### src/rtl/fc_pkg.sv
// Shared types and helpers for the fully-connected stream engine.
//   fc_state_e : engine phase (accumulate inputs, apply bias, drain results)
//   idx_width  : index width for a table of n entries, never below 1 bit
//   acc_width  : accumulator width that cannot overflow for n signed products
//   sat_to     : clamp a wide signed value into a data_w-bit signed range
package fc_pkg;

    typedef enum logic [1:0] {
        ACCUM,
        BIAS,
        DRAIN
    } fc_state_e;

    // Working width for saturation. It is wide enough for any accumulator
    // plus bias that a realistic DATA_W/IN_SIZE combination produces.
    localparam int SAT_W = 128;

    function automatic int idx_width(input int n);
        return (n > 1) ? $clog2(n) : 1;
    endfunction

    function automatic int acc_width(input int data_w, input int in_size);
        return 2 * data_w + $clog2(in_size) + 1;
    endfunction

    function automatic logic signed [SAT_W-1:0] sat_to(
        input logic signed [SAT_W-1:0] val,
        input int                      data_w
    );
        logic signed [SAT_W-1:0] hi;
        logic signed [SAT_W-1:0] lo;
        hi = (SAT_W'(1) <<< (data_w - 1)) - SAT_W'(1);
        lo = -hi - SAT_W'(1);
        if (val > hi) begin
            return hi;
        end else if (val < lo) begin
            return lo;
        end
        return val;
    endfunction

endpackage

### src/rtl/fc_mac_lane.sv
// One output lane of the fully-connected engine: owns the running sum for
// output j and the finished result for that output.
//   clk, rst  : clock, synchronous active-high reset
//   accum_en  : add x*w into the running sum this cycle
//   finalize  : realign + bias + saturate (+ optional ReLU) into res, clear sum
//   relu      : clamp a negative finished result to zero
//   x, w      : input element and its weight for this lane
//   bias      : bias for this lane
//   res       : finished result, held until the next finalize
module fc_mac_lane
    import fc_pkg::*;
#(
    parameter int DATA_W = 16,
    parameter int FRAC_W = 8,
    parameter int ACC_W  = 35
) (
    input  logic                     clk,
    input  logic                     rst,
    input  logic                     accum_en,
    input  logic                     finalize,
    input  logic                     relu,
    input  logic signed [DATA_W-1:0] x,
    input  logic signed [DATA_W-1:0] w,
    input  logic signed [DATA_W-1:0] bias,
    output logic signed [DATA_W-1:0] res
);

    logic signed [ACC_W-1:0]    acc_q;
    logic signed [2*DATA_W-1:0] prod;
    logic signed [SAT_W-1:0]    biased;
    logic signed [DATA_W-1:0]   sat_res;
    logic signed [DATA_W-1:0]   res_next;

    // Operands are sign-extended before the multiply so the full product is kept.
    assign prod = (2 * DATA_W)'(x) * (2 * DATA_W)'(w);

    // Arithmetic shift gives floor rounding on the realigned sum.
    assign biased   = SAT_W'(acc_q >>> FRAC_W) + SAT_W'(bias);
    assign sat_res  = DATA_W'(sat_to(biased, DATA_W));
    assign res_next = (relu && sat_res[DATA_W-1]) ? '0 : sat_res;

    // NOTE: state registers use non-blocking assignments so every flop samples
    // the pre-edge values of its neighbours, independent of block order.
    always_ff @(posedge clk) begin
        if (rst) begin
            acc_q <= '0;
            res   <= '0;
        end else if (finalize) begin
            res   <= res_next;
            acc_q <= '0;
        end else if (accum_en) begin
            acc_q <= acc_q + ACC_W'(prod);
        end
    end

endmodule

### src/rtl/fc_stream_engine.sv
// Sequential fully-connected layer: y[j] = sat((sum_k x[k]*W[k][j]) >>> FRAC_W + b[j]),
// optional ReLU. Input elements stream in one per beat, all outputs accumulate
// in parallel lanes, then results drain one per beat.
//   clk, rst          : clock, synchronous active-high reset
//   cfg_relu          : clamp negative results to zero (sampled in the bias cycle)
//   w_we/w_row/w_col/w_data : weight write port, honoured only while idle
//   b_we/b_idx/b_data : bias write port, honoured only while idle
//   in_valid/in_ready/in_data : input element stream, element index implied
//   out_valid/out_ready/out_data/out_idx/out_last : result stream
//   busy              : a vector is partially accumulated or not yet drained
module fc_stream_engine
    import fc_pkg::*;
#(
    parameter  int DATA_W   = 16,
    parameter  int FRAC_W   = 8,
    parameter  int IN_SIZE  = 3,
    parameter  int OUT_SIZE = 2,
    localparam int ACC_W    = acc_width(DATA_W, IN_SIZE),
    localparam int IW       = idx_width(IN_SIZE),
    localparam int OW       = idx_width(OUT_SIZE)
) (
    input  logic                     clk,
    input  logic                     rst,
    input  logic                     cfg_relu,
    input  logic                     w_we,
    input  logic [IW-1:0]            w_row,
    input  logic [OW-1:0]            w_col,
    input  logic signed [DATA_W-1:0] w_data,
    input  logic                     b_we,
    input  logic [OW-1:0]            b_idx,
    input  logic signed [DATA_W-1:0] b_data,
    input  logic                     in_valid,
    output logic                     in_ready,
    input  logic signed [DATA_W-1:0] in_data,
    output logic                     out_valid,
    input  logic                     out_ready,
    output logic signed [DATA_W-1:0] out_data,
    output logic [OW-1:0]            out_idx,
    output logic                     out_last,
    output logic                     busy
);

    localparam logic [IW-1:0] K_LAST  = IW'(IN_SIZE - 1);
    localparam logic [OW-1:0] O_LAST  = OW'(OUT_SIZE - 1);
    // One extra bit so an index field that can encode values >= the table
    // size is compared without wrap-around.
    localparam logic [IW:0]   IN_LIM  = (IW + 1)'(IN_SIZE);
    localparam logic [OW:0]   OUT_LIM = (OW + 1)'(OUT_SIZE);

    fc_state_e state_q, state_d;
    logic [IW-1:0] k_q;
    logic [OW-1:0] out_idx_q;

    logic signed [DATA_W-1:0] w_q [IN_SIZE][OUT_SIZE];
    logic signed [DATA_W-1:0] b_q [OUT_SIZE];
    logic signed [DATA_W-1:0] res [OUT_SIZE];

    logic beat;
    logic drain_hs;
    logic finalize;
    logic w_ok;
    logic b_ok;

    // ------------------------------------------------------------------
    // FSM
    // ------------------------------------------------------------------
    always_ff @(posedge clk) begin
        if (rst) begin
            state_q <= ACCUM;
        end else begin
            state_q <= state_d;
        end
    end

    // NOTE: every output of this block gets a default first, so no path
    // through the case statement leaves a signal unassigned (no latch).
    always_comb begin
        state_d   = state_q;
        in_ready  = 1'b0;
        out_valid = 1'b0;
        case (state_q)
            ACCUM: begin
                in_ready = 1'b1;
                if (in_valid && (k_q == K_LAST)) begin
                    state_d = BIAS;
                end
            end
            BIAS: begin
                state_d = DRAIN;
            end
            DRAIN: begin
                out_valid = 1'b1;
                if (out_ready && (out_idx_q == O_LAST)) begin
                    state_d = ACCUM;
                end
            end
            default: begin
                state_d = ACCUM;
            end
        endcase
    end

    assign beat     = in_valid && in_ready;
    assign drain_hs = out_valid && out_ready;
    assign finalize = (state_q == BIAS);
    assign busy     = (k_q != '0) || (state_q != ACCUM);

    // ------------------------------------------------------------------
    // Input element counter and drain counter
    // ------------------------------------------------------------------
    always_ff @(posedge clk) begin
        if (rst) begin
            k_q <= '0;
        end else if (beat) begin
            k_q <= (k_q == K_LAST) ? '0 : k_q + 1'b1;
        end
    end

    always_ff @(posedge clk) begin
        if (rst) begin
            out_idx_q <= '0;
        end else if (finalize) begin
            out_idx_q <= '0;
        end else if (drain_hs) begin
            out_idx_q <= (out_idx_q == O_LAST) ? '0 : out_idx_q + 1'b1;
        end
    end

    // ------------------------------------------------------------------
    // Weight / bias register files
    // ------------------------------------------------------------------
    assign w_ok = w_we && !busy && ({1'b0, w_row} < IN_LIM) && ({1'b0, w_col} < OUT_LIM);
    assign b_ok = b_we && !busy && ({1'b0, b_idx} < OUT_LIM);

    // NOTE: these are flop-based register files, not RAM macros, so they are
    // reset; an engine used before configuration then computes from zeros.
    always_ff @(posedge clk) begin
        if (rst) begin
            for (int k = 0; k < IN_SIZE; k++) begin
                for (int j = 0; j < OUT_SIZE; j++) begin
                    w_q[k][j] <= '0;
                end
            end
            for (int j = 0; j < OUT_SIZE; j++) begin
                b_q[j] <= '0;
            end
        end else begin
            if (w_ok) begin
                w_q[w_row][w_col] <= w_data;
            end
            if (b_ok) begin
                b_q[b_idx] <= b_data;
            end
        end
    end

    // ------------------------------------------------------------------
    // MAC lanes, one per output
    // ------------------------------------------------------------------
    for (genvar j = 0; j < OUT_SIZE; j++) begin : g_lane
        fc_mac_lane #(
            .DATA_W (DATA_W),
            .FRAC_W (FRAC_W),
            .ACC_W  (ACC_W)
        ) u_lane (
            .clk      (clk),
            .rst      (rst),
            .accum_en (beat),
            .finalize (finalize),
            .relu     (cfg_relu),
            .x        (in_data),
            .w        (w_q[k_q][j]),
            .bias     (b_q[j]),
            .res      (res[j])
        );
    end

    // ------------------------------------------------------------------
    // Result stream
    // ------------------------------------------------------------------
    assign out_idx  = out_idx_q;
    assign out_data = out_valid ? res[out_idx_q] : '0;
    assign out_last = out_valid && (out_idx_q == O_LAST);

endmodule

### config.mk
export PLATFORM = asap7
export DESIGN_NAME = fc_stream_engine
export DESIGN_NICKNAME = d
export VERILOG_FILES = /design/src/rtl/fc_pkg.sv /design/src/rtl/fc_mac_lane.sv /design/src/rtl/fc_stream_engine.sv
export SDC_FILE = /design/constraint.sdc
export NUM_CORES = 2
export LEC_CHECK = 0
export BUFFER_PORTS_ARGS = -buffer_cell BUFx2_ASAP7_75t_R
export CAP_MARGIN = 20
export CORE_MARGIN = 1
export CORE_UTILIZATION = 61
export CORNER = BC
export CTS_CLUSTER_DIAMETER = 8
export DETAILED_ROUTE_END_ITERATION = 8
export GPL_TIMING_DRIVEN = 0
export PLACE_DENSITY = 0.8
export SLEW_MARGIN = 20
export SYNTH_ARGS = -nofsm -noshare
export SYNTH_HDL_FRONTEND = slang
export SYNTH_SLANG_ARGS = --single-unit
### constraint.sdc
# times in ps, capacitances in fF
create_clock -name clk -period 1065 [get_ports clk]
set_input_delay 0 -clock clk [delete_from_list [all_inputs] [get_ports clk]]
set_output_delay 0 -clock clk [all_outputs]
set_load 3 [all_outputs]
======== Word level (Yosys, flattened, before mapping) ========
Memory sizes are Yosys's and may differ from the RTL's. A register that Yosys moved wholly into a read port is not among the register bits.
Cells that the tools add are included.
word-level totals
  output and inout port bits .............. 21
  memory bits (writable) .................. 128
  register bits after elaboration ......... 107
  word-level logic and storage cells ...... 93
  bits of input ports ..................... 59
  memories kept ........................... 2
operators by class
  add/subtract/negate cells ............... 6
  bitwise operators ....................... 2
  reduce and logical (&&, ||, !) cells .... 20
  magnitude comparators ................... 8
  multiply operators ...................... 2
  equal/unequal tests ..................... 5
  muxes and demuxes ....................... 41
memories
  name  words  bits a word  rd ports  clocked after memory_dff  wr ports  line                    text
  w_q   3      32           1         1                         3         fc_stream_engine.sv:54  logic signed [DATA_W-1:0] w_q [IN_SIZE][OUT_SIZE];
  b_q   2      16           2         0                         2         fc_stream_engine.sv:55  logic signed [DATA_W-1:0] b_q [OUT_SIZE];
operators by type and width
  operator                                                                           number
  16-bit two-way mux                                                                 14
  32-bit two-way mux                                                                 3
  35-bit by 32-bit adder with 35-bit output                                          2
  16-bit by 16-bit multiplier with 32-bit output                                     2
  27-bit by 16-bit adder with 28-bit output                                          2
  28-bit by 16-bit greater-than comparator with 1-bit output, second input constant  2
  28-bit by 16-bit < comparator with 1-bit output, second input constant             2
  32-bit OR reduction                                                                1
  16-bit demux with 1-bit select                                                     1
  1-bit two-way mux                                                                  16
  16-bit OR reduction                                                                1
  2-bit two-way mux                                                                  6
  1-bit logical AND                                                                  11
  2-bit case mux with 3 select lines                                                 1
  2-bit equality test, second input constant                                         2
  2-bit greater-or-equal comparator, second input constant                           2
  2-bit inequality test, second input constant                                       2
  1-bit NOT with 2-bit output                                                        2
  2-bit nonzero test                                                                 2
  2-bit by 1-bit adder with 2-bit output, second input constant                      1
  2-bit by 1-bit equality test with 1-bit output, second input constant              1
  2-bit zero test                                                                    1
  2-bit by 1-bit < comparator with 1-bit output, second input constant               1
  2-bit < comparator, second input constant                                          1
  5 further kinds                                                                    5

======== Depth between registers and ports, before layout ========
  word-level depth ........................ 10
  depth in mapped cells ................... 34
  gate-level depth less buffers ........... 27

======== By module ========
From an unflattened synthesis, not the netlist that was laid out.
second synthesis, totals
  cell total of the unflattened synthesis .. 4631
  area total of the unflattened synthesis .. 523.568 um2
modules (own cells, without submodules)
  module                          sequential area each (um2)  instances  cells each  area each (um2)
  fc_mac_lane (g_lane[1].u_lane)  14.872                      1          1951        213.859
  fc_mac_lane (g_lane[0].u_lane)  14.872                      1          1928        210.914
  fc_stream_engine                39.366                      1          752         98.794

======== Worst setup path after synthesis ========
OpenSTA, ideal clock, no wires.
  path type ............................... reg2reg
  start point ............................. register with a tool-made name
  end point ............................... register g_lane[0].u_lane.acc_q[28]
  arrival ................................. 788.1 ps
  path slack .............................. 266.6 ps
  stages on the path, launching flop included .. 30
  library setup time ...................... 10.3 ps
  cells stage by stage .................... DFFHQNx1 BUFx6f BUFx3 BUFx2 BUFx2 AO22x1 BUFx2 BUFx2 NAND2x1 FAx1 FAx1 INVx1 FAx1 INVx1 FAx1 INVx1 FAx1 INVx1 FAx1 XOR2x2 AND3x1 AND3x1 INVx1 OAI21x1 AOI221x1 AO221x1 AND2x2 OA21x2 OA21x2 OR4x1
RTL lines
  element                 line               text
  end signal: assignment  fc_mac_lane.sv:52  acc_q <= acc_q + ACC_W'(prod);
  end: declaration        fc_mac_lane.sv:28  logic signed [ACC_W-1:0] acc_q;

==> flow_summary.toml <==
[sta]
slew_headroom_pct = 45.24
final.setup_skew_ps = 12.93
grt_setup_unrepaired = "false"
setup_tns_ps = 0
finalCritPeriodShare_pct = 84.19
setup_viol = 0
fmaxAchievable_mhz = 1115
maxSlewViolCount = 0
finalCriticalPeriod_ps = 896.6
hold_viol = 0
worst_slew_pin_slew_ps = 175.2
layout_setup_ws_ps = 168.4

[setup_path]
crit_path_top_delay_cell = "FAx1"
worst_setup_path_end_kind = "flip-flop"
critPathMaxFanout = 10
worstSetupPathType = "reg -> reg"
cpMostUsedCell = "FAx1"
worstPathRequired_ps = 1131
critPathLaunchType = "flip-flop"
worstPathArrival_ps = 963
max_stage_delay_ps = 84

[place]
dpl.cell_count = 4925
numPortBuffers = 66
routabilityCongestion = 0.6412
post_dp_cell_area_um2 = 525.4
place_ws_ps = 186.1
dp_hpwl_mm = 10.21

[final_layout]
layout-drive-gt1-share_pct = 39.10
diodes = 0
final_cells = 5235
area_growth_pct = 8.812
fillCellCount = 4240
finish.instance_area_um2 = 557.9
fin_nets = 5588
utilization_pct = 66.72

[yosys]
ys_ff_latch = 237
ys_seq_area_share_pct = 13.48
yosysWarnings = 2
syn_avg_cell_area_um2 = 0.1117
yosys.area.top_type = "FAx1"
synthDistinctLibCells = 47
synth_area_um2 = 512.8
netlist_instances = 4591
syn-num-nets = 5229
yosysTopAreaCellShare_pct = 23.05
yosys-top-cells-area = "FAx1, DFFHQNx1, INVx1"

[floorplanning]
fp.coreArea_um2 = 836.2
die_h_um = 30.99
fp-row-count = 107
initial_core_util_pct = 61.32
dieArea_um2 = 960.6
die_w_um = 30.99
pin_count = 80

[run_status]
status = "complete, no violations"

[detailed_routing]
num_vias = 38440
wl_m4_mm = 2.034
remaining_drc_errors = 0
via_per_inst = 7.343
routedWlPerCell_um = 2.453
wirelength_mm = 12.84
wirelength_m2_mm = 3.538
dr_wl_m3_mm = 6.666
top_layer = "M6"
dr.first_iter.drc_count = 737
first_pass_iters = 4
postRouteAntennaNets = 0

[run]
max-cap-violations = 0

[clock_network]
cts_tree = "done"
clock_sinks = 237
htree_levels = 1
clk_latency_ps = 82
cts_setup_buffers = 0
root_buffer = "BUFx8"
cts_buffer_depth = 3
path_clk_slew_ps = 21
cts_buffers = 23

[power_and_ir_drop]
power-per-cell-area_nw_per_um2 = 12210
p_leak_nw = 418.5
ir_worst_vdd_uv = 11040

[grt]
overflow = 0
grt_pass1_wl_mm = 19.69
grt_max_degree = 26
grt_pass1_vias = 37070
grt_usage_pct = 16.20

[min_path]
hp-class = "in -> reg"
[synth_stat cells, drive strengths merged]
master,number
AO222,1
AOI221,2
AND2,462
DFFHQN,237
INV,1150
AO32,35
OR2,97
AOI211,4
NOR2,137
OR4,11
NAND3,7
OA31,8
OR5,4
XNOR2,229
AND3,95
BUF,276
FA,579
AND5,5
NOR3,4
OR3,132
AO21,176
AO22,7
AO211,2
XOR2,152
OA22,8
MAJ,113
AOI21,58
OAI22,10
AO221,29
OAI21,55
OA211,91
NAND2,259
AOI22,3
AND4,24
OA21,127
AO31,2
[sequential cells by signal (all words and copies together), names as in the netlist, named ones only]
signal               cells
g_lane.u_lane.res       32
b_q                     32
w_q                     96
state_q                  2
out_idx                  1
g_lane.u_lane.acc_q     70
k_q                      2
[path summary, 6_finish.rpt]
check / start / endpoint / slack [ps] / cells after the start
setup / recovery: flip-flop / g_lane[0].u_lane.acc_q[34]$_SDFFE_PP0P_ / 168 / 29
hold reg to reg: g_lane[0].u_lane.res[15]$_SDFFE_PP0P_ / g_lane[0].u_lane.res[15]$_SDFFE_PP0P_ / 36 / 1
hold / removal: w_data[12] / w_q[2][28]$_SDFFCE_PN0P_ / 4 / 8
setup reg to reg: flip-flop / g_lane[0].u_lane.acc_q[34]$_SDFFE_PP0P_ / 168 / 29
[final cells by class]
type | instances | area (um^2) | share of cell area, %
Buffer | 276 | 20.60 | 3.692
Clock buffer | 25 | 7.246 | 1.299
Clock inverter | 17 | 5.774 | 1.035
Inverter | 1150 | 50.36 | 9.026
Multi-Input combinational cell | 2928 | 372.7 | 66.80
Sequential cell | 237 | 69.11 | 12.39
Tap cell | 268 | 7.815 | 1.401
Timing Repair Buffer | 334 | 24.35 | 4.364
[placed cells by master, fill, tap and decap left out, types with 127 or more instances in the layout]
master,instances
AND2x2,461
AO21x1,175
BUFx2,602
DFFHQNx1,237
FAx1,579
INVx1,1148
NAND2x1,258
NOR2x1,136
OA21x2,127
OR3x1,132
XNOR2x2,219
XOR2x2,152
[repair_timing]
action | 4_1_cts | 5_1_grt
hold buffers | 268 | 0
endpoints found under the hold margin | 151 | 0
resized for setup | 0 | 0
[stage by stage]
| step | hold slack (ps) | power, mW |
|---|---|---|
| finish | 3.592 | 6.812 |
| global route | 4.725 | 7.065 |
| CTS | 0.5394 | 6.816 |
| detailed placement | 17.00 | 6.367 |
| global placement | 16.92 | 6.322 |
| floorplan | 3.576 | 5.914 |
[logic make-up after synthesis]
kind of cell | count (synthesis) | synth area share (%)
AO/OA/AOI/OAI | 618 | 13.34
flip-flops | 237 | 13.48
XOR/XNOR | 381 | 11.95
buffers and inverters | 1426 | 13.84
AND/OR/NAND/NOR | 1237 | 21.45
adder cells (fa/ha/maj) | 692 | 25.94
[layer usage]
metal	vias up	track usage, %
M1	13250	-
M2	21610	33.66
M3	3176	35.43
M4	390	5.375
M5	16	4.286
M6	0	0
M7	-	0
[worst max-delay path: cells and delay by family, from the launching register on]
family | cells | cell delay [ps]
compound gates | 8 | 201
buf+inv | 11 | 250
flops | 1 | 39
fa+ha+maj | 6 | 269
xor+xnor | 1 | 45
simple gates | 3 | 62
[report_power, final]
part,total [mW],switching [mW],internal (mW)
sequential,0.461,0.0350,0.426
clock,0.423,0.203,0.220
combinational,5.93,2.97,2.96
total,6.81,3.21,3.60
No activity file was read; power rests on OpenSTA's default activity.
